$ cat config.mk
export PLATFORM = ihp-sg13g2
export DESIGN_NAME = uart_tx_sched
export DESIGN_NICKNAME = d
export VERILOG_FILES = /design/src/rtl/uart_tx_sched.sv
export SDC_FILE = /design/constraint.sdc
export NUM_CORES = 1
export LEC_CHECK = 0
export BUFFER_PORTS_ARGS = -buffer_cell sg13g2_buf_2
export CAP_MARGIN = 10
export CORE_MARGIN = 25
export CORE_UTILIZATION = 35
export CTS_CLUSTER_DIAMETER = 100
export DETAILED_ROUTE_END_ITERATION = 16
export SLEW_MARGIN = 10
export SYNTH_ARGS = -nofsm -noshare
export SYNTH_HDL_FRONTEND = slang
export SYNTH_SLANG_ARGS = --single-unit
export TNS_END_PERCENT = 30
$ cat constraint.sdc
create_clock -name baud_clk_i -period 0.9 [get_ports baud_clk_i]
set_input_delay 0.09 -clock baud_clk_i [delete_from_list [all_inputs] [get_ports baud_clk_i]]
set_output_delay 0.09 -clock baud_clk_i [all_outputs]
set_load 0.01 [all_outputs]
$ cat src/rtl/uart_tx_sched.sv
// uart_tx_sched: two-requester round-robin byte scheduler in front of a UART
// parallel-in/serial-out serializer.
//
// Parameters:
//   TIMEOUT_CYCLES   baud_clk cycles allowed from piso_send rising to
//                    piso_done before the frame is aborted.
// Build option:
//   TX_TIMEOUT_EN    define to enable the abort timer; when undefined
//                    there is no timer, tx_err_o is tied 0 and the
//                    scheduler waits for the serializer indefinitely.
// Ports:
//   baud_clk_i, reset_n_i          clock (rising edge), async active-low reset
//   cfg_parity_type_i[1:0]         00/11 none, 01 odd, 10 even
//   reqN_valid_i, reqN_data_i[7:0] requester N byte offer (N = 0,1)
//   reqN_ready_o                   byte accepted on valid && ready
//   piso_send_o                    start request to the serializer
//   piso_data_o[7:0]               byte to serialize
//   piso_parity_bit_o              parity bit to serialize
//   piso_parity_type_o[1:0]        parity mode latched with the byte
//   piso_active_i, piso_done_i     serializer frame in progress / complete
//   tx_done_o, tx_err_o            one-cycle completion / abort pulses
//   tx_id_o                        requester of the last completed/aborted frame
//   busy_o                         high whenever not IDLE
//
// state    | meaning
// ---------+-------------------------------------------------------
// IDLE     | waiting for a requester while the serializer is quiet
// LOAD     | byte, parity and id latched; serializer inputs settle
// WAIT_ACT | piso_send high until the serializer reports active
// BUSY     | frame on the wire, waiting for piso_done
// DONE     | tx_done pulse, pointer moves to the other requester

module uart_tx_sched #(
  parameter int TIMEOUT_CYCLES = 16
) (
  input  logic       baud_clk_i,
  input  logic       reset_n_i,
  input  logic [1:0] cfg_parity_type_i,
  input  logic       req0_valid_i,
  input  logic [7:0] req0_data_i,
  output logic       req0_ready_o,
  input  logic       req1_valid_i,
  input  logic [7:0] req1_data_i,
  output logic       req1_ready_o,
  output logic       piso_send_o,
  output logic [7:0] piso_data_o,
  output logic       piso_parity_bit_o,
  output logic [1:0] piso_parity_type_o,
  input  logic       piso_active_i,
  input  logic       piso_done_i,
  output logic       tx_done_o,
  output logic       tx_id_o,
  output logic       tx_err_o,
  output logic       busy_o
);

  typedef enum logic [2:0] {
    S_IDLE     = 3'd0,
    S_LOAD     = 3'd1,
    S_WAIT_ACT = 3'd2,
    S_BUSY     = 3'd3,
    S_DONE     = 3'd4
  } state_e;

  state_e     state_q, state_d;
  logic       ptr_q;
  logic       id_q;
  logic [7:0] data_q;
  logic       par_q;
  logic [1:0] type_q;

  logic       gnt_id;
  logic       hs;
  logic       abort;
  logic [7:0] sel_data;

  function automatic logic calc_parity(input logic [7:0] d, input logic [1:0] t);
    case (t)
      2'b01:   return ~^d;
      2'b10:   return ^d;
      default: return 1'b1;
    endcase
  endfunction

  // On contention the pointer decides; a lone valid wins regardless.
  always_comb begin
    if (req0_valid_i && req1_valid_i) gnt_id = ptr_q;
    else                              gnt_id = req1_valid_i;
  end

  // Ready is gated by reset so nothing is offered while reset is held.
  assign hs = reset_n_i && (state_q == S_IDLE) && !piso_active_i && !piso_done_i &&
              (req0_valid_i || req1_valid_i);
  assign req0_ready_o = hs && !gnt_id;
  assign req1_ready_o = hs && gnt_id;
  assign sel_data     = gnt_id ? req1_data_i : req0_data_i;

`ifdef TX_TIMEOUT_EN
  localparam int CW = $clog2(TIMEOUT_CYCLES + 1);
  logic [CW-1:0] cnt_q;
  logic          err_q;

  // Loaded so that reaching zero marks the TIMEOUT_CYCLES-th cycle of piso_send/BUSY.
  always_ff @(posedge baud_clk_i or negedge reset_n_i) begin
    if (!reset_n_i) begin
      cnt_q <= '0;
      err_q <= 1'b0;
    end else begin
      err_q <= abort;
      if (state_q == S_LOAD)
        cnt_q <= CW'(TIMEOUT_CYCLES - 1);
      else if ((state_q == S_WAIT_ACT || state_q == S_BUSY) && cnt_q != '0)
        cnt_q <= cnt_q - 1'b1;
    end
  end

  // piso_done on the last allowed cycle still completes the frame.
  assign abort    = (cnt_q == '0) &&
                    ((state_q == S_WAIT_ACT) || (state_q == S_BUSY && !piso_done_i));
  assign tx_err_o = err_q;
`else
  assign abort    = 1'b0;
  assign tx_err_o = 1'b0;
`endif

  always_ff @(posedge baud_clk_i or negedge reset_n_i) begin
    if (!reset_n_i) begin
      state_q <= S_IDLE;
      ptr_q   <= 1'b0;
      id_q    <= 1'b0;
      data_q  <= 8'h00;
      par_q   <= 1'b1;
      type_q  <= 2'b00;
    end else begin
      state_q <= state_d;
      if (hs) begin
        data_q <= sel_data;
        par_q  <= calc_parity(sel_data, cfg_parity_type_i);
        type_q <= cfg_parity_type_i;
        id_q   <= gnt_id;
      end
      if (state_q == S_DONE || abort)
        ptr_q <= ~id_q;
    end
  end

  always_comb begin
    state_d = state_q;
    case (state_q)
      S_IDLE:     if (hs) state_d = S_LOAD;
      S_LOAD:     state_d = S_WAIT_ACT;
      S_WAIT_ACT: begin
        if (abort)              state_d = S_IDLE;
        else if (piso_active_i) state_d = S_BUSY;
      end
      S_BUSY: begin
        if (piso_done_i) state_d = S_DONE;
        else if (abort)  state_d = S_IDLE;
      end
      S_DONE:     state_d = S_IDLE;
      default:    state_d = S_IDLE;
    endcase
  end

  always_comb begin
    piso_send_o        = (state_q == S_WAIT_ACT);
    tx_done_o          = (state_q == S_DONE);
    busy_o             = (state_q != S_IDLE);
    tx_id_o            = id_q;
    piso_data_o        = data_q;
    piso_parity_bit_o  = par_q;
    piso_parity_type_o = type_q;
  end

endmodule

==> results.sh, run 1 <==
export IMPL_crit_family="buffers and inverters"
export IMPL_yosys_warnings=1
export IMPL_totalWireLength_um=4020
export IMPL_slew_headroom_pct=91.5
export IMPL_synth_area_per_cell_um2=19.4
export IMPL_r2r_slack_ps=-10
export IMPL_skew_ps=3.31
export IMPL_fp_dieArea_um2=14500
export IMPL_drtPass1Iterations=4
export IMPL_p_per_area_nw_per_um2=1190
export IMPL_port_buffers=40
export IMPL_synth_seq_cells=16
export IMPL_yosysUniqueCellTypes=23
export IMPL_leakage_nw=158
export IMPL_startpoint_type="flop"
export IMPL_drv_fanout=0
export IMPL_status="finished with violations"
export IMPL_swShare_pct=23.8
export IMPL_remaining_drc_errors=0
export IMPL_drtIter0Drc=33
export IMPL_avgRoutedWirePerCell_um=24.8
export IMPL_cts_root_buf="buf_4"
export IMPL_via_per_inst=5.19
export IMPL_gr_total_overflow=0
export IMPL_seqPwrFrac_pct=53.5
export IMPL_grt_max_degree=9
export IMPL_worst_slack_ps=-17.3
export IMPL_dp_slack_ps=-57.3
export IMPL_core_um2=4740
export IMPL_synth_nets=113
export IMPL_p_clk_share_pct=12.6
export IMPL_drive_gt1_share_pct=38.3
export IMPL_track_usage_pct=4.15
export IMPL_p_switching_w=0.000676
export IMPL_end_kind="primary output"
export IMPL_finalWorstPathRequiredPeriod_ps=917
export IMPL_antenna_left=0
export IMPL_yosysMostFrequentCell="mux2_1"
export IMPL_hold_violations=0
export IMPL_final_nets=188
export IMPL_drv_cap=0
export IMPL_synth_common_cells="mux2_1 (19), dfrbpq_1 (16), xnor2_1 (13)"
export IMPL_grt_pass1_vias=964
export IMPL_crit_buf_inv=3
export IMPL_area_delta_synth_final_pct=38.3
export IMPL_synth_compound_area_share_pct=4.61
export IMPL_io_pins=42
export IMPL_clock_sinks=16
export IMPL_fmax_mhz=1090
export IMPL_reg2reg_from="ptr_q"
export IMPL_cts_tree="done"
export IMPL_final_period_utilization_pct=102
export IMPL_h_tree_depth=2
export IMPL_diodes=0
export IMPL_die_y_um=120
export IMPL_tightestPinTransition_ps=212
export IMPL_place_congestion=0.562
export IMPL_rsz0062_at_grt="yes"
export IMPL_hold_buffers=0
export IMPL_clkLatencyLatePin_ps=180
export IMPL_worstPathMaxFanout=4
export IMPL_placed_cell_area_um2=2220
export IMPL_synthMuxAreaShare_pct=19.9
export IMPL_setup_violations=11
export IMPL_irDropWorstVdd_mv=7.28
export IMPL_violations="negative setup slack"
export IMPL_synth_comb_area_leader="multiplexers"
export IMPL_dp_hpwl_um=3340
export IMPL_hold_path_class="input port to flop"
export IMPL_antenna_found_initial=0
export IMPL_yosysSeqAreaShare_pct=45.3
export IMPL_rows=18
export IMPL_final_area_um2=2390
export IMPL_ys_top_cells_by_area="dfrbpq_1 (45%), mux2_1 (20%), xnor2_1 (11%), buf_16 (2.6%), nand3b_1 (2.2%)"
export IMPL_crit_type="flop to primary output"
export IMPL_num_vias=840
export IMPL_synth_simple_gate_area_share_pct=13.5
export IMPL_pwr_share_comb_pct=33.9
export IMPL_synth_top_area_share_pct=45.3
export IMPL_required_ps=810
export IMPL_finalMaxSlewViolations=0
export IMPL_clockBufferDepth=2
export IMPL_reg2reg_depth=7
export IMPL_min_path_cells=2
export IMPL_holdCritStartpoint="cfg_parity_type_i[1]"
export IMPL_max_stage_delay_ps=180
export IMPL_cts_buffers=5
export IMPL_initial_core_util_pct=36.6
export IMPL_syn_area_um2=1730
export IMPL_fin_util_pct=50.5
export IMPL_clk_pin_slew_ps=40
export IMPL_p_int_w=0.00217
export IMPL_cp_cell_sequence="o21ai_1, buf_2, buf_2, and2_1, buf_2"
export IMPL_cp_arrival_ps=830
export IMPL_grt_first_pass_wirelength_um=6290
export IMPL_yosysTopAreaCell="dfrbpq_1"
export IMPL_cp_common_cell="buf_2"
export IMPL_nWellTaps=0
export IMPL_hold_path_end="piso_parity_type_o[1]"
export IMPL_crit_path_top_delay_cell="dfrbpq_2"
export IMPL_synth_xor_area_share_pct=11.7
export IMPL_die_w_um=120
export IMPL_cp_startpoint="ptr_q"
export IMPL_synth_cells=89
export IMPL_r2r_end="piso_parity_bit_o"
export IMPL_synthFlopType="dfrbpq_1"
## area by class of cell
cell class | count | area, µm²
Sequential cell | 16 | 789
Multi-Input combinational cell | 66 | 878
Tie cell | 1 | 7.26
Timing Repair Buffer | 71 | 630
Inverter | 3 | 16.3
Fill cell | 290 | 2340
Clock buffer | 5 | 72.6
## cell families after synthesis
| logic type | Yosys count |
|---|---|
| other cells | 1 |
| buf+inv | 6 |
| mux | 19 |
| simple gates | 25 |
| flops | 16 |
| xor+xnor | 14 |
| compound gates | 8 |
## sequential cells by signal (all words and copies together), names as in the netlist
register            flops
piso_data_o             8
state_q                 3
piso_parity_type_o      2
piso_parity_bit_o       1
ptr_q                   1
tx_id_o                 1
## layout by cell type, fill, tap and decap left out
cell type / n
a21o_1: 2
a21oi_1: 1
a21oi_2: 1
and2_1: 1
and3_1: 1
buf_1: 24
buf_2: 45
buf_4: 5
buf_8: 2
dfrbpq_1: 13
dfrbpq_2: 3
inv_1: 3
mux2_1: 19
nand2_1: 3
nand2_2: 1
nand2b_1: 4
nand2b_2: 1
nand3_1: 1
nand3b_1: 3
nor2_1: 3
nor2_2: 4
nor3_1: 1
o21ai_1: 4
or2_1: 2
tielo: 1
xnor2_1: 13
xor2_1: 1
## how the worst max path moves through the flow
stage                                    to  slack, ps  cells after the start
after CTS                      req0_ready_o        -20                      6
after floorplan              piso_data_o[0]         30                      4
final                          req0_ready_o        -20                      5
after global routing      piso_parity_bit_o       -100                      7
after detailed placement  piso_parity_bit_o        -60                      7
after global placement    piso_parity_bit_o        -30                      7
## metal layers
| layer | global-route usage [%] | routed length [µm] | vias to the layer above |
|---|---|---|---|
| Metal1 | - | - | 459 |
| Metal2 | 9.05 | 1910 | 373 |
| Metal5 | 0 | 0 | - |
| Metal3 | 7.67 | 2070 | 8 |
| Metal4 | 0 | 39 | 0 |
## power by group through the flow
stage	clock, W	combinational (W)	sequential, W
4_1_cts	0.000367	0.000964	0.00152
2_1_floorplan	0	0.000427	0.00157
6_report	0.000358	0.000966	0.00152
5_1_grt	0.000400	0.00108	0.00155
3_3_place_gp	0	0.000897	0.00152
3_5_place_dp	0	0.000916	0.00152
## stage by stage
step                      cells  power, W  hold slack (ps)  setup TNS, ps
after floorplan              89   0.00200              176              0
after global placement      147   0.00242              274          -28.2
after detailed placement    147   0.00244              283          -57.3
after CTS                   162   0.00285              121           -135
after global routing        162   0.00303              124           -930
final                       162   0.00285              125           -108
## timing repair
item,CTS,global route
gates resized for setup,1,8
setup buffers,10,0
pin swaps,6,2
endpoints found under the setup margin,2,15
Power figures use the tool's default switching activity.
==> inputs of run 2 (changes only) <==
SKIP_LAST_GASP = 1   (was not set)
==> results.sh, run 2 (synthesis results as in run 1) <==
export IMPL_grt_first_pass_wirelength_um=6290
export IMPL_antenna_found_initial=0
export IMPL_hold_path_class="input port to flop"
export IMPL_skew_ps=2.71
export IMPL_clockBufferDepth=2
export IMPL_final_nets=188
export IMPL_h_tree_depth=2
export IMPL_max_stage_delay_ps=190
export IMPL_antenna_left=0
export IMPL_crit_type="flop to primary output"
export IMPL_path_depth=6
export IMPL_cts_root_buf="buf_4"
export IMPL_fmax_mhz=1090
export IMPL_crit_path_top_delay_cell="dfrbpq_2"
export IMPL_track_usage_pct=4.15
export IMPL_rows=18
export IMPL_place_congestion=0.562
export IMPL_clock_sinks=16
export IMPL_remaining_drc_errors=0
export IMPL_clkLatencyLatePin_ps=180
export IMPL_violations="negative setup slack"
export IMPL_worst_slack_ps=-15.1
export IMPL_slew_headroom_pct=91.4
export IMPL_worstSetupEndpoint="req0_ready_o"
export IMPL_core_um2=4740
export IMPL_p_per_area_nw_per_um2=1190
export IMPL_crit_buf_inv=2
export IMPL_dr_wl_metal4_um=35
export IMPL_startpoint_type="flop"
export IMPL_fp_dieArea_um2=14500
export IMPL_grt_max_degree=9
export IMPL_cts_tree="done"
export IMPL_io_pins=42
export IMPL_crit_family="simple AND/OR/NAND/NOR gates"
export IMPL_drv_cap=0
export IMPL_required_ps=810
export IMPL_power_w=0.00283
export IMPL_dp_hpwl_um=3340
export IMPL_final_area_um2=2380
export IMPL_cp_arrival_ps=830
export IMPL_r2r_end="piso_data_o[0]"
export IMPL_setup_violations=11
export IMPL_drt_metal2_wl_um=1940
export IMPL_num_vias=857
export IMPL_port_buffers=40
export IMPL_die_w_um=120
export IMPL_reg2reg_from="state_q[0]"
export IMPL_drtPass1Iterations=4
export IMPL_status="finished with violations"
export IMPL_largest_reg_flops=8
export IMPL_worstPathMaxFanout=3
export IMPL_clk_pin_slew_ps=40
export IMPL_placed_cell_area_um2=2220
export IMPL_route_metal3_wl_um=2070
export IMPL_reg2reg_depth=7
export IMPL_avgRoutedWirePerCell_um=25.0
export IMPL_via_per_inst=5.29
export IMPL_final_cell_mix="buf_2 (44), buf_1 (25), mux2_1 (19)"
export IMPL_cp_startpoint="state_q[0]"
export IMPL_grt_pass1_vias=964
export IMPL_highest_layer="Metal5"
export IMPL_totalWireLength_um=4050
export IMPL_drive_gt1_share_pct=36.4
export IMPL_initial_core_util_pct=36.6
export IMPL_tightestPinTransition_ps=216
export IMPL_drv_fanout=0
export IMPL_cp_cell_sequence="nor2_2, nand2b_2, buf_2, nor2_2, and2_1, buf_2"
export IMPL_final_period_utilization_pct=102
export IMPL_drtIter0Drc=28
export IMPL_leakage_nw=160
export IMPL_end_kind="primary output"
export IMPL_layout_commonest_cell="buf_2"
export IMPL_finalWorstPathRequiredPeriod_ps=915
export IMPL_gr_total_overflow=0
export IMPL_nWellTaps=0
export IMPL_diodes=0
export IMPL_area_delta_synth_final_pct=37.7
export IMPL_finalMaxSlewViolations=0
export IMPL_cts_buffers=5
export IMPL_rsz0062_at_grt="yes"
export IMPL_hold_buffers=0
export IMPL_hold_violations=0
export IMPL_die_y_um=120
export IMPL_r2r_slack_ps=-10
export IMPL_irDropWorstVdd_mv=7.29
-- run 2: cell count changes in the layout (fill, tap and decap cells not counted) --
cell	before	now
buf_2	45	44
nor2_1	3	4
nand2_1	3	4
nand2_2	1	0
buf_1	24	25
nor2_2	4	3
-- run 2: worst reg2reg max path, stage by stage (launching register included) --
cell      delay [ps]
dfrbpq_2         190
nor2_2            80
nand2b_2          60
buf_2             80
nor2_2            50
buf_2            100
buf_8             90
mux2_1           150
-- run 2: timing repair --
item	CTS	global route
pin swaps	5	4
endpoints found under the setup margin	2	15
gates resized for setup	1	5
setup buffers	10	1
-- run 2: per-layer routing --
metal,vias to the layer above,global-route usage (%)
Metal3,14,7.67
Metal4,4,0
Metal5,-,0
Metal1,458,-
Metal2,381,9.05
-- run 2: layout make-up --
class	instances	area [µm²]
repair buffers	71	628
fillers	287	2350
tie cells	1	7.26
multi-input cells	66	871
clock buffers	5	72.6
flip-flops and latches	16	789
inverters	3	16.3
-- run 2: where the power goes --
part	total (W)	internal, W	switching, W
logic	0.000952	0.000539	0.000414
registers	0.00152	0.00142	0.000103
clock network	0.000357	0.000203	0.000154
total	0.00283	0.00216	0.000670
-- run 2: worst min-delay path by stage --
| stage | startpoint | endpoint | slack (ps) | cells past startpoint |
|---|---|---|---|---|
| after floorplan | piso_done_i | state_q[2] | 180 | 2 |
| after CTS | cfg_parity_type_i[1] | piso_parity_type_o[1] | 120 | 2 |
| after detailed placement | ptr_q | ptr_q | 280 | 2 |
| final | cfg_parity_type_i[1] | piso_parity_type_o[1] | 130 | 2 |
| after global placement | ptr_q | ptr_q | 270 | 2 |
| after global routing | cfg_parity_type_i[0] | piso_parity_type_o[0] | 120 | 2 |
-- run 2: per-stage QoR --
stage	std cells	hold WS, ps	setup WS [ps]	TNS, ps	utilization, %
detailed placement	147	283	-57.3	-57.3	46.9
finish	162	125	-15.1	-140	50.3
global route	162	124	-97.8	-973	50.3
global placement	147	274	-28.2	-28.2	46.9
floorplan	89	176	31.6	0	-
CTS	162	121	-18.3	-144	50.1
==> inputs of run 3 (changes only) <==
REMOVE_ABC_BUFFERS = 1   (was not set)
==> results.sh, run 3 (synthesis results as in run 1) <==
export IMPL_status="finished with violations"
export IMPL_violations="negative setup slack"
export IMPL_leakage_nw=161
export IMPL_rows=18
export IMPL_drtPass1Iterations=3
export IMPL_fin_util_pct=49.3
export IMPL_clock_sinks=16
export IMPL_final_area_um2=2340
export IMPL_h_tree_depth=2
export IMPL_nWellTaps=0
export IMPL_drive_gt1_share_pct=35.1
export IMPL_clkLatencyLatePin_ps=180
export IMPL_diodes=0
export IMPL_fmax_mhz=1070
export IMPL_fill_cells=298
export IMPL_final_cell_mix="buf_2 (43), mux2_1 (19), buf_1 (18)"
export IMPL_layout_commonest_cell="buf_2"
export IMPL_end_kind="flop"
export IMPL_die_w_um=120
export IMPL_final_nets=180
export IMPL_r2r_slack_ps=-30
export IMPL_remaining_drc_errors=0
export IMPL_skew_ps=2.07
export IMPL_drv_cap=0
export IMPL_largest_reg_flops=8
export IMPL_track_usage_pct=3.89
export IMPL_initial_core_util_pct=36.6
export IMPL_avgRoutedWirePerCell_um=24.8
export IMPL_reg2reg_depth=5
export IMPL_seq_area_um2=784
export IMPL_worstPathMaxFanout=4
export IMPL_clk_pin_slew_ps=30
export IMPL_dp_hpwl_um=3310
export IMPL_whs_ps=81.3
export IMPL_cts_tree="done"
export IMPL_cp_cell_sequence="o21ai_1, buf_8, buf_2, mux2_1, mux2_1"
export IMPL_rsz0062_at_grt="yes"
export IMPL_crit_path_top_delay_cell="dfrbpq_1"
export IMPL_clockBufferDepth=2
export IMPL_die_y_um=120
export IMPL_fp_dieArea_um2=14500
export IMPL_holdCritStartpoint="piso_done_i"
export IMPL_min_path_cells=3
export IMPL_required_ps=960
export IMPL_setup_violations=5
export IMPL_tightestPinTransition_ps=218
export IMPL_multi_input_comb_area_um2=865
export IMPL_drv_fanout=0
export IMPL_slew_headroom_pct=91.3
export IMPL_crit_buf_inv=2
export IMPL_totalWireLength_um=3820
export IMPL_route_metal3_wl_um=1620
export IMPL_cts_root_buf="buf_4"
export IMPL_drtIter0Drc=21
export IMPL_gr_total_overflow=0
export IMPL_cts_buffers=5
export IMPL_max_stage_delay_ps=180
export IMPL_grt_max_degree=9
export IMPL_grt_first_pass_wirelength_um=5750
export IMPL_dp_slack_ps=-65.1
export IMPL_port_buffers=40
export IMPL_crit_type="flop to flop"
export IMPL_startpoint_type="flop"
export IMPL_antenna_found_initial=0
export IMPL_hold_path_end="state_q[2]"
export IMPL_cp_common_cell="mux2_1"
export IMPL_irDropWorstVdd_mv=13.5
export IMPL_p_per_area_nw_per_um2=1200
export IMPL_grt_pass1_vias=895
export IMPL_reg2reg_from="ptr_q"
export IMPL_placed_cell_area_um2=2210
export IMPL_cp_arrival_ps=990
export IMPL_drt_metal2_wl_um=2200
export IMPL_final_period_utilization_pct=104
export IMPL_io_pins=42
export IMPL_core_um2=4740
export IMPL_area_delta_synth_final_pct=34.9
export IMPL_dr_wl_metal4_um=0
export IMPL_antenna_left=0
export IMPL_finalWorstPathRequiredPeriod_ps=932
export IMPL_place_congestion=0.512
export IMPL_crit_family="multiplexers"
export IMPL_r2r_end="piso_data_o[0]"
export IMPL_num_vias=762
export IMPL_hold_path_class="input port to flop"
export IMPL_worst_slack_ps=-32.3
export IMPL_finalMaxSlewViolations=0
export IMPL_highest_layer="Metal3"
export IMPL_via_per_inst=4.95
export IMPL_hold_violations=0
-- run 3: cell count changes in the layout (fill, tap and decap cells not counted), sizes merged --
cell	previous run	this run
buf	76	68
-- run 3: tightest hold or removal path: stages --
cell and delay, ps:
buf_2 70, nand2_1 40, nor2_1 30
-- run 3: what timing repair did --
item | CTS | global route
pin swaps | 2 | 2
hold buffers | 0 | 0
setup buffers | 2 | 2
resized for setup | 2 | 0
setup endpoints to repair | 5 | 14
-- run 3: where the power goes --
group / total [W] / switching (W) / internal [W]
combinational: 0.000939 / 0.000408 / 0.000532
sequential: 0.00151 / 0.000105 / 0.00141
clock: 0.000352 / 0.000149 / 0.000203
total: 0.00281 / 0.000662 / 0.00214
-- run 3: routing by layer --
metal / up-vias / global-route usage, %
Metal3: 0 / 6.06
Metal4: 0 / 0
Metal1: 442 / -
Metal2: 320 / 9.97
Metal5: - / 0
-- run 3: stage by stage --
step	setup TNS, ps	power (W)	cells
2_1_floorplan	-1780	0.00198	86
3_3_place_gp	-56.3	0.00242	145
3_5_place_dp	-69.6	0.00245	145
4_1_cts	-183	0.00282	152
5_1_grt	-867	0.00297	154
6_report	-120	0.00281	154
-- run 3: area by class of cell --
| type | instances | area share (%) |
|---|---|---|
| Clock buffer | 5 | 3.11 |
| Inverter | 3 | 0.699 |
| Multi-Input combinational cell | 66 | 37.1 |
| Sequential cell | 16 | 33.6 |
| Tie cell | 1 | 0.311 |
| Timing Repair Buffer | 63 | 25.3 |
-- run 3: worst max-delay path by stage --
| stage | start | to | slack [ps] | cells after the start |
|---|---|---|---|---|
| after CTS | ptr_q | req0_ready_o | -40 | 5 |
| final | ptr_q | piso_data_o[0] | -30 | 5 |
| after global routing | ptr_q | req0_ready_o | -120 | 5 |
| after detailed placement | req0_data_i[0] | piso_parity_bit_o | -70 | 7 |
| after floorplan | ptr_q | piso_parity_bit_o | -250 | 5 |
| after global placement | req0_data_i[0] | piso_parity_bit_o | -60 | 7 |
